[src/rtl/cpu_sequencer_if.sv]
// ============================================================================
// Module      : cpu_sequencer_if
// Description : Instruction-memory, control-unit and status signals of the
//               CPU fetch/decode/execute sequencer.
// Revision    : 1.0 - initial release
// ============================================================================
`default_nettype none

interface cpu_sequencer_if #(
    parameter int ADDR_W  = 10,
    parameter int INSTR_W = 16,
    parameter int CNT_W   = 3
);
    logic               imem_req;
    logic [ADDR_W-1:0]  imem_addr;
    logic               imem_ready;
    logic [INSTR_W-1:0] imem_data;
    logic [INSTR_W-1:0] ir;
    logic [ADDR_W-1:0]  pc;
    logic               cu_en;
    logic               bra;
    logic [ADDR_W-1:0]  badr;
    logic               hlt;
    logic [CNT_W-1:0]   exec_cycles;
    logic               stall;
    logic               pc_en;
    logic               irq;
    logic               irq_ack;
    logic [ADDR_W-1:0]  epc;
    logic               halted;
    logic [2:0]         state;

    modport master (
        output imem_req, imem_addr, ir, pc, cu_en, pc_en, irq_ack, epc, halted, state,
        input  imem_ready, imem_data, bra, badr, hlt, exec_cycles, stall, irq
    );

    modport slave (
        input  imem_req, imem_addr, ir, pc, cu_en, pc_en, irq_ack, epc, halted, state,
        output imem_ready, imem_data, bra, badr, hlt, exec_cycles, stall, irq
    );
endinterface

`default_nettype wire

[src/rtl/cpu_sequencer.sv]
// ============================================================================
// Module      : cpu_sequencer
// Description : Fetch/decode/execute sequencer owning PC and IR, with memory
//               wait states, multi-cycle execute, halt and interrupt entry.
// Revision    : 1.0 - initial release
// ============================================================================
`default_nettype none

module cpu_sequencer #(
    parameter int                ADDR_W    = 10,
    parameter int                INSTR_W   = 16,
    parameter int                CNT_W     = 3,
    parameter logic [ADDR_W-1:0] RESET_VEC = '0,
    parameter int unsigned       IRQ_VEC   = 32'h3F0
) (
    input  wire logic              clk,
    input  wire logic              rst,
    cpu_sequencer_if.master        bus
);

    localparam logic [ADDR_W-1:0] c_irq_vec = ADDR_W'(IRQ_VEC);
    localparam logic [CNT_W-1:0]  c_cnt_one = CNT_W'(1);
    localparam logic [ADDR_W-1:0] c_pc_one  = ADDR_W'(1);

    typedef enum logic [2:0] {
        S_RESET   = 3'd0,
        S_FETCH   = 3'd1,
        S_DECODE  = 3'd2,
        S_EXECUTE = 3'd3,
        S_IRQ     = 3'd4,
        S_HALT    = 3'd5
    } state_t;

    state_t             r_state;
    logic [ADDR_W-1:0]  r_pc;
    logic [INSTR_W-1:0] r_ir;
    logic [ADDR_W-1:0]  r_epc;
    logic [CNT_W-1:0]   r_cnt;

    state_t             w_state_nxt;
    logic [ADDR_W-1:0]  w_pc_nxt;
    logic [INSTR_W-1:0] w_ir_nxt;
    logic [ADDR_W-1:0]  w_epc_nxt;
    logic [CNT_W-1:0]   w_cnt_nxt;
    logic               w_pc_en;
    logic               w_irq_ack;

    always_ff @(posedge clk or posedge rst) begin
        if (rst) begin
            r_state <= S_RESET;
            r_pc    <= RESET_VEC;
            r_ir    <= '0;
            r_epc   <= '0;
            r_cnt   <= '0;
        end else begin
            r_state <= w_state_nxt;
            r_pc    <= w_pc_nxt;
            r_ir    <= w_ir_nxt;
            r_epc   <= w_epc_nxt;
            r_cnt   <= w_cnt_nxt;
        end
    end

    always_comb begin
        w_state_nxt = r_state;
        w_pc_nxt    = r_pc;
        w_ir_nxt    = r_ir;
        w_epc_nxt   = r_epc;
        w_cnt_nxt   = r_cnt;
        w_pc_en     = 1'b0;
        w_irq_ack   = 1'b0;

        case (r_state)
            S_RESET: begin
                w_state_nxt = S_FETCH;
            end

            S_FETCH: begin
                if (bus.imem_ready) begin
                    w_ir_nxt    = bus.imem_data;
                    w_state_nxt = S_DECODE;
                end
            end

            S_DECODE: begin
                if (bus.hlt) begin
                    w_state_nxt = S_HALT;
                end else if (bus.bra) begin
                    w_pc_nxt    = bus.badr;
                    w_pc_en     = 1'b1;
                    w_state_nxt = bus.irq ? S_IRQ : S_FETCH;
                end else begin
                    w_cnt_nxt   = (bus.exec_cycles == '0) ? c_cnt_one : bus.exec_cycles;
                    w_state_nxt = S_EXECUTE;
                end
            end

            S_EXECUTE: begin
                if (!bus.stall) begin
                    // Counter of 0 cannot occur here; treat it like the last cycle.
                    if (r_cnt > c_cnt_one) begin
                        w_cnt_nxt = r_cnt - c_cnt_one;
                    end else begin
                        w_pc_nxt    = r_pc + c_pc_one;
                        w_pc_en     = 1'b1;
                        w_state_nxt = bus.irq ? S_IRQ : S_FETCH;
                    end
                end
            end

            S_IRQ: begin
                w_epc_nxt   = r_pc;
                w_pc_nxt    = c_irq_vec;
                w_pc_en     = 1'b1;
                w_irq_ack   = 1'b1;
                w_state_nxt = S_FETCH;
            end

            S_HALT: begin
                // Wake-up returns past the halt instruction, bypassing S_IRQ.
                if (bus.irq) begin
                    w_epc_nxt   = r_pc + c_pc_one;
                    w_pc_nxt    = c_irq_vec;
                    w_pc_en     = 1'b1;
                    w_irq_ack   = 1'b1;
                    w_state_nxt = S_FETCH;
                end
            end

            default: begin
                w_state_nxt = S_RESET;
            end
        endcase
    end

    assign bus.imem_req  = (r_state == S_FETCH);
    assign bus.cu_en     = (r_state == S_DECODE);
    assign bus.halted    = (r_state == S_HALT);
    assign bus.irq_ack   = w_irq_ack;
    assign bus.pc_en     = w_pc_en;
    assign bus.imem_addr = r_pc;
    assign bus.pc        = r_pc;
    assign bus.ir        = r_ir;
    assign bus.epc       = r_epc;
    assign bus.state     = r_state;

endmodule

`default_nettype wire

[src/flat_wrapper.sv]
// flat-port wrapper written by rule: the top's interface ports become plain ports
module cpu_sequencer_flat 
#(
    parameter int                ADDR_W    = 10,
    parameter int                INSTR_W   = 16,
    parameter int                CNT_W     = 3,
    parameter logic [ADDR_W-1:0] RESET_VEC = '0,
    parameter int unsigned       IRQ_VEC   = 32'h3F0
)
  (clk, rst, bus_imem_req, bus_imem_addr, bus_ir, bus_pc, bus_cu_en, bus_pc_en, bus_irq_ack, bus_epc, bus_halted, bus_state, bus_imem_ready, bus_imem_data, bus_bra, bus_badr, bus_hlt, bus_exec_cycles, bus_stall, bus_irq);
  cpu_sequencer_if #(.ADDR_W(ADDR_W), .INSTR_W(INSTR_W), .CNT_W(CNT_W)) bus_i ();
  input  wire logic clk;
  input  wire logic rst;
  output wire logic [$bits(bus_i.imem_req)-1:0] bus_imem_req;
  output wire logic [$bits(bus_i.imem_addr)-1:0] bus_imem_addr;
  output wire logic [$bits(bus_i.ir)-1:0] bus_ir;
  output wire logic [$bits(bus_i.pc)-1:0] bus_pc;
  output wire logic [$bits(bus_i.cu_en)-1:0] bus_cu_en;
  output wire logic [$bits(bus_i.pc_en)-1:0] bus_pc_en;
  output wire logic [$bits(bus_i.irq_ack)-1:0] bus_irq_ack;
  output wire logic [$bits(bus_i.epc)-1:0] bus_epc;
  output wire logic [$bits(bus_i.halted)-1:0] bus_halted;
  output wire logic [$bits(bus_i.state)-1:0] bus_state;
  input wire logic [$bits(bus_i.imem_ready)-1:0] bus_imem_ready;
  input wire logic [$bits(bus_i.imem_data)-1:0] bus_imem_data;
  input wire logic [$bits(bus_i.bra)-1:0] bus_bra;
  input wire logic [$bits(bus_i.badr)-1:0] bus_badr;
  input wire logic [$bits(bus_i.hlt)-1:0] bus_hlt;
  input wire logic [$bits(bus_i.exec_cycles)-1:0] bus_exec_cycles;
  input wire logic [$bits(bus_i.stall)-1:0] bus_stall;
  input wire logic [$bits(bus_i.irq)-1:0] bus_irq;
  assign bus_imem_req = bus_i.imem_req;
  assign bus_imem_addr = bus_i.imem_addr;
  assign bus_ir = bus_i.ir;
  assign bus_pc = bus_i.pc;
  assign bus_cu_en = bus_i.cu_en;
  assign bus_pc_en = bus_i.pc_en;
  assign bus_irq_ack = bus_i.irq_ack;
  assign bus_epc = bus_i.epc;
  assign bus_halted = bus_i.halted;
  assign bus_state = bus_i.state;
  assign bus_i.imem_ready = bus_imem_ready;
  assign bus_i.imem_data = bus_imem_data;
  assign bus_i.bra = bus_bra;
  assign bus_i.badr = bus_badr;
  assign bus_i.hlt = bus_hlt;
  assign bus_i.exec_cycles = bus_exec_cycles;
  assign bus_i.stall = bus_stall;
  assign bus_i.irq = bus_irq;
  cpu_sequencer #(.ADDR_W(ADDR_W), .INSTR_W(INSTR_W), .CNT_W(CNT_W), .RESET_VEC(RESET_VEC), .IRQ_VEC(IRQ_VEC)) u_core (.clk(clk), .rst(rst), .bus(bus_i));
endmodule
[config.mk]
export PLATFORM = asap7
export DESIGN_NAME = cpu_sequencer_flat
export DESIGN_NICKNAME = d
export VERILOG_FILES = /design/src/rtl/cpu_sequencer_if.sv /design/src/rtl/cpu_sequencer.sv /design/src/flat_wrapper.sv
export SDC_FILE = /design/constraint.sdc
export NUM_CORES = 1
export LEC_CHECK = 0
export BUFFER_PORTS_ARGS = -buffer_cell BUFx2_ASAP7_75t_R
export CAP_MARGIN = 20
export CORE_ASPECT_RATIO = 1.75
export CORE_MARGIN = 0.75
export CORE_UTILIZATION = 44
export CORNER = TC
export CTS_CLUSTER_SIZE = 40
export DETAILED_ROUTE_END_ITERATION = 12
export PLACE_DENSITY = 0.71
export SETUP_SLACK_MARGIN = 50.0
export SLEW_MARGIN = 10
export SYNTH_ARGS = -nofsm -noshare
export SYNTH_HDL_FRONTEND = slang
export SYNTH_SLANG_ARGS = --single-unit
export TNS_END_PERCENT = 5
[constraint.sdc]
# times in ps, capacitances in fF
create_clock -name clk -period 410 [get_ports clk]
set_clock_uncertainty 15 [all_clocks]
set_input_delay 61.5 -clock clk [delete_from_list [all_inputs] [get_ports clk]]
set_output_delay 61.5 -clock clk [all_outputs]
set_load 5 [all_outputs]
==> flow_summary.ini <==
[clock_tree]
cts_tree = built
inserted_clock_buffers = 5
worstSkewPairLatency_ps = 57
cts-root-buf = BUFx4_ASAP7_75t_R
clock-sinks = 42
clk_pin_slew_worst_paths_ps = 24
htreeDepth = 2
number_of_buffers_inserted_for_hold_repair_after_clock_tree_synthesis = 0
clock_path_buffers = 2

[synth]
postSynthRegisterBits = 42
post-synth-top-area-fraction = 0.4330
synth.yosys.seq_area_share = 0.4330
syn_inst = 280
syn-mean-instance-area_um2 = 0.1313
ys.flop_type = DFFASRHQNx1_ASAP7_75t_R
ys_top_cells_by_area = DFFASRHQNx1_ASAP7_75t_R 43%, AO21x1_ASAP7_75t_R 7.4%, OA21x2_ASAP7_75t_R 6.7%
synthDominantAreaCellType = DFFASRHQNx1_ASAP7_75t_R
synth.lib_cells_used.distinct = 31
synth_async_sr_flop_share = 1.000
synth-warning-count = 1
post-synth-top-count-cell = INVx1_ASAP7_75t_R
netlist_area_um2 = 36.77
most_frequent_cells_after_synthesis = 52 x INVx1_ASAP7_75t_R, 42 x DFFASRHQNx1_ASAP7_75t_R, 31 x AO21x1_ASAP7_75t_R

[worst_hold_path]
min_path_type = in2reg
worst_hold_startpoint = bus_badr[1]

[setup_path]
r2r_start = u_core.bus.imem_addr[1]$_DFFE_PP0P_
worstSetupStartpoint = u_core.bus.state[0]$_DFFE_PP0P_
cp-start-kind = register
cpPeakStageDelay_ps = 78
timing.critical_path.slowest_stage_cell = DFFASRHQNx1_ASAP7_75t_R
cp_num_buf_inv = 4
critical_path.cell_chain = BUFx3 > OR3x1 > BUFx4f > INVx2 > BUFx2
worst_ep_required_time_ps = 334
worst-setup-path-type = reg2out
worst-endpoint-arrival_ps = 282
worstSetupEndpointType = primary output
cp_max_fo = 12
worst_path_dominant_cell_family = buffers and inverters

[place]
place_hpwl_um = 602
dpl_worst_slack_ps = 77.64
port_buffers = 89
routabilityCongestion = 0.5228

[floorplanning]
floorplan.die_area_um2 = 114.3
io-pin-count = 90
core_area_um2 = 81.47
die_height_um = 13.59
die_w_um = 8.410
placement_rows = 44
initial_core_util = 0.4513

[layout]
syn_to_final_growth_pct = 30.09
final.fill_count = 491
layout-drive-gt1-share = 0.4381
finalNetCount = 439
diodes = 0

[pwr]
leakage_nw = 31.80
powerDensity_nw_per_um2 = 19830
vdd_drop_max_uv = 3632

[route]
drt-wirelength-per-cell_um = 1.581
route.layer.m2.wl_um = 239
postRouteWirelength_um = 778
num_vias = 2888
route.antenna.remaining_nets = 0
routed_via_density = 5.870
first_pass_iters = 2
wl_m3_um = 424
drt_iter0_drc = 49
route.detailed.drc = 0
m4_wirelength_um = 83

[sta]
final_min_period_over_clock_period = 0.8738
max_slew_margin = 0.4312
postLayoutSetupSlackWorst_ps = 51.76
tns_ps = 0
report.final.setup_viol = 0
unrepaired_setup_endpoints_after_global_routing = yes
fmax_mhz = 2791
min_period_ps = 358.2
number_of_endpoints_with_negative_hold_slack_in_the_final_report = 0
drv_slew = 0
worstMarginPinSlew_ps = 182.0

[grt]
grt_start_max_net_pins = 43
grt_pass1_wl_mm = 1.273
via_count_of_the_first_global_routing_pass = 2891
global_route.usage.total = 0.08853
grt_remaining_overflow = 0

[run_status]
run_status = finished clean

[job]
timing.max_cap.violations = 0
[routing by layer]
layer  global-route usage  part of all wire  up-vias
M1                      -                 -     1127
M2                 0.1526              0.31     1541
M3                 0.2019              0.54      181
M4                0.04188              0.11       39
M5                0.03069             0.040        0
M6                      0                 0        0
M7                      0                 0        -
[repair_timing]
action,CTS,global route
endpoints found under the setup margin,3,2
gates resized for setup,5,2
pin swaps,2,4
setup buffers,6,2
[placed cells by master (no fill, tap or decap)]
cell type,instances
AND2x2_ASAP7_75t_R,4
AND2x4_ASAP7_75t_R,1
AND3x1_ASAP7_75t_R,5
AND4x1_ASAP7_75t_R,1
AO21x1_ASAP7_75t_R,31
AO21x2_ASAP7_75t_R,1
AO22x1_ASAP7_75t_R,4
AO32x1_ASAP7_75t_R,5
AOI21x1_ASAP7_75t_R,4
BUFx2_ASAP7_75t_R,88
BUFx3_ASAP7_75t_R,13
BUFx4_ASAP7_75t_R,5
BUFx4f_ASAP7_75t_R,1
BUFx8_ASAP7_75t_R,3
DFFASRHQNx1_ASAP7_75t_R,42
INVx1_ASAP7_75t_R,48
INVx2_ASAP7_75t_R,6
NAND2x1_ASAP7_75t_R,6
NOR2x1_ASAP7_75t_R,17
NOR3x1_ASAP7_75t_R,1
OA211x2_ASAP7_75t_R,11
OA21x2_ASAP7_75t_R,24
OA222x2_ASAP7_75t_R,1
OA22x2_ASAP7_75t_R,9
OAI21x1_ASAP7_75t_R,4
OAI22x1_ASAP7_75t_R,2
OR2x2_ASAP7_75t_R,3
OR3x1_ASAP7_75t_R,9
OR3x2_ASAP7_75t_R,1
OR4x1_ASAP7_75t_R,3
OR4x2_ASAP7_75t_R,1
OR5x1_ASAP7_75t_R,2
TIEHIx1_ASAP7_75t_R,42
XNOR2x1_ASAP7_75t_R,1
XNOR2x2_ASAP7_75t_R,5
[state kept, by name, indices dropped and copies added, names as in the netlist]
name                  cells
u_core.bus.epc           10
u_core.bus.imem_addr     10
u_core.bus.ir            16
u_core.bus.state          3
u_core.r_cnt              3
[per-stage QoR]
step                  util  total power [W]  hold slack (ps)  cells  instance area [um2]
CTS                 0.5845        0.0009468            7.875    490                47.62
global route        0.5872        0.0009841            6.588    492                47.84
floorplan                -        0.0007444            49.09    321                38.56
global placement    0.5639        0.0008418            51.44    476                45.94
finish              0.5872        0.0009488            7.810    492                47.84
detailed placement  0.5639        0.0008471            53.09    476                45.94
[worst reg2reg max path: cells and delay by family, from the launching register on]
family | cells | stage delay (ps)
and+or+nand+nor | 3 | 183
DFF | 1 | 89
AOI/OAI and AO/OA | 1 | 22
xor gates and xnor gates | 1 | 13
[final cells by class]
cell class,instances,area (um2),share of cell area
clock buffers,8,1.035,0.02164
inverters,54,2.449,0.05120
multi-input cells,156,16.36,0.3420
flip-flops and latches,42,15.92,0.3328
well taps,88,2.566,0.05364
tie cells,42,1.837,0.03840
repair buffers,102,7.669,0.1603
[report_power, final]
group          internal (W)  switching, W  leakage [nW]
Sequential         0.000212     0.0000472          7.62
Combinational      0.000263      0.000341          22.9
Clock             0.0000464     0.0000388          1.31
[worst paths after layout]
path                                                  endpoint  slack, ps  depth (start not counted)
setup / recovery                                    bus_halted         52                          5
hold / removal             u_core.bus.imem_addr[1]$_DFFE_PP0P_          8                          3
setup reg to reg                 u_core.bus.epc[9]$_DFFE_PP0P_         72                          5
hold reg to reg            u_core.bus.imem_addr[3]$_DFFE_PP0P_         53                          1
max in group asynchronous  u_core.bus.imem_addr[2]$_DFFE_PP0P_        314                          2
min in group asynchronous  u_core.bus.imem_addr[8]$_DFFE_PP0P_         27                          2
[cell families after synthesis]
logic type	Yosys count	share of synthesized area
AO/OA/AOI/OAI	96	0.2819
XOR/XNOR	6	0.02657
buffers and inverters	81	0.1229
flip-flops	42	0.4330
other	1	0.001190
AND/OR/NAND/NOR	54	0.1344
Power figures use the tool's default switching activity.
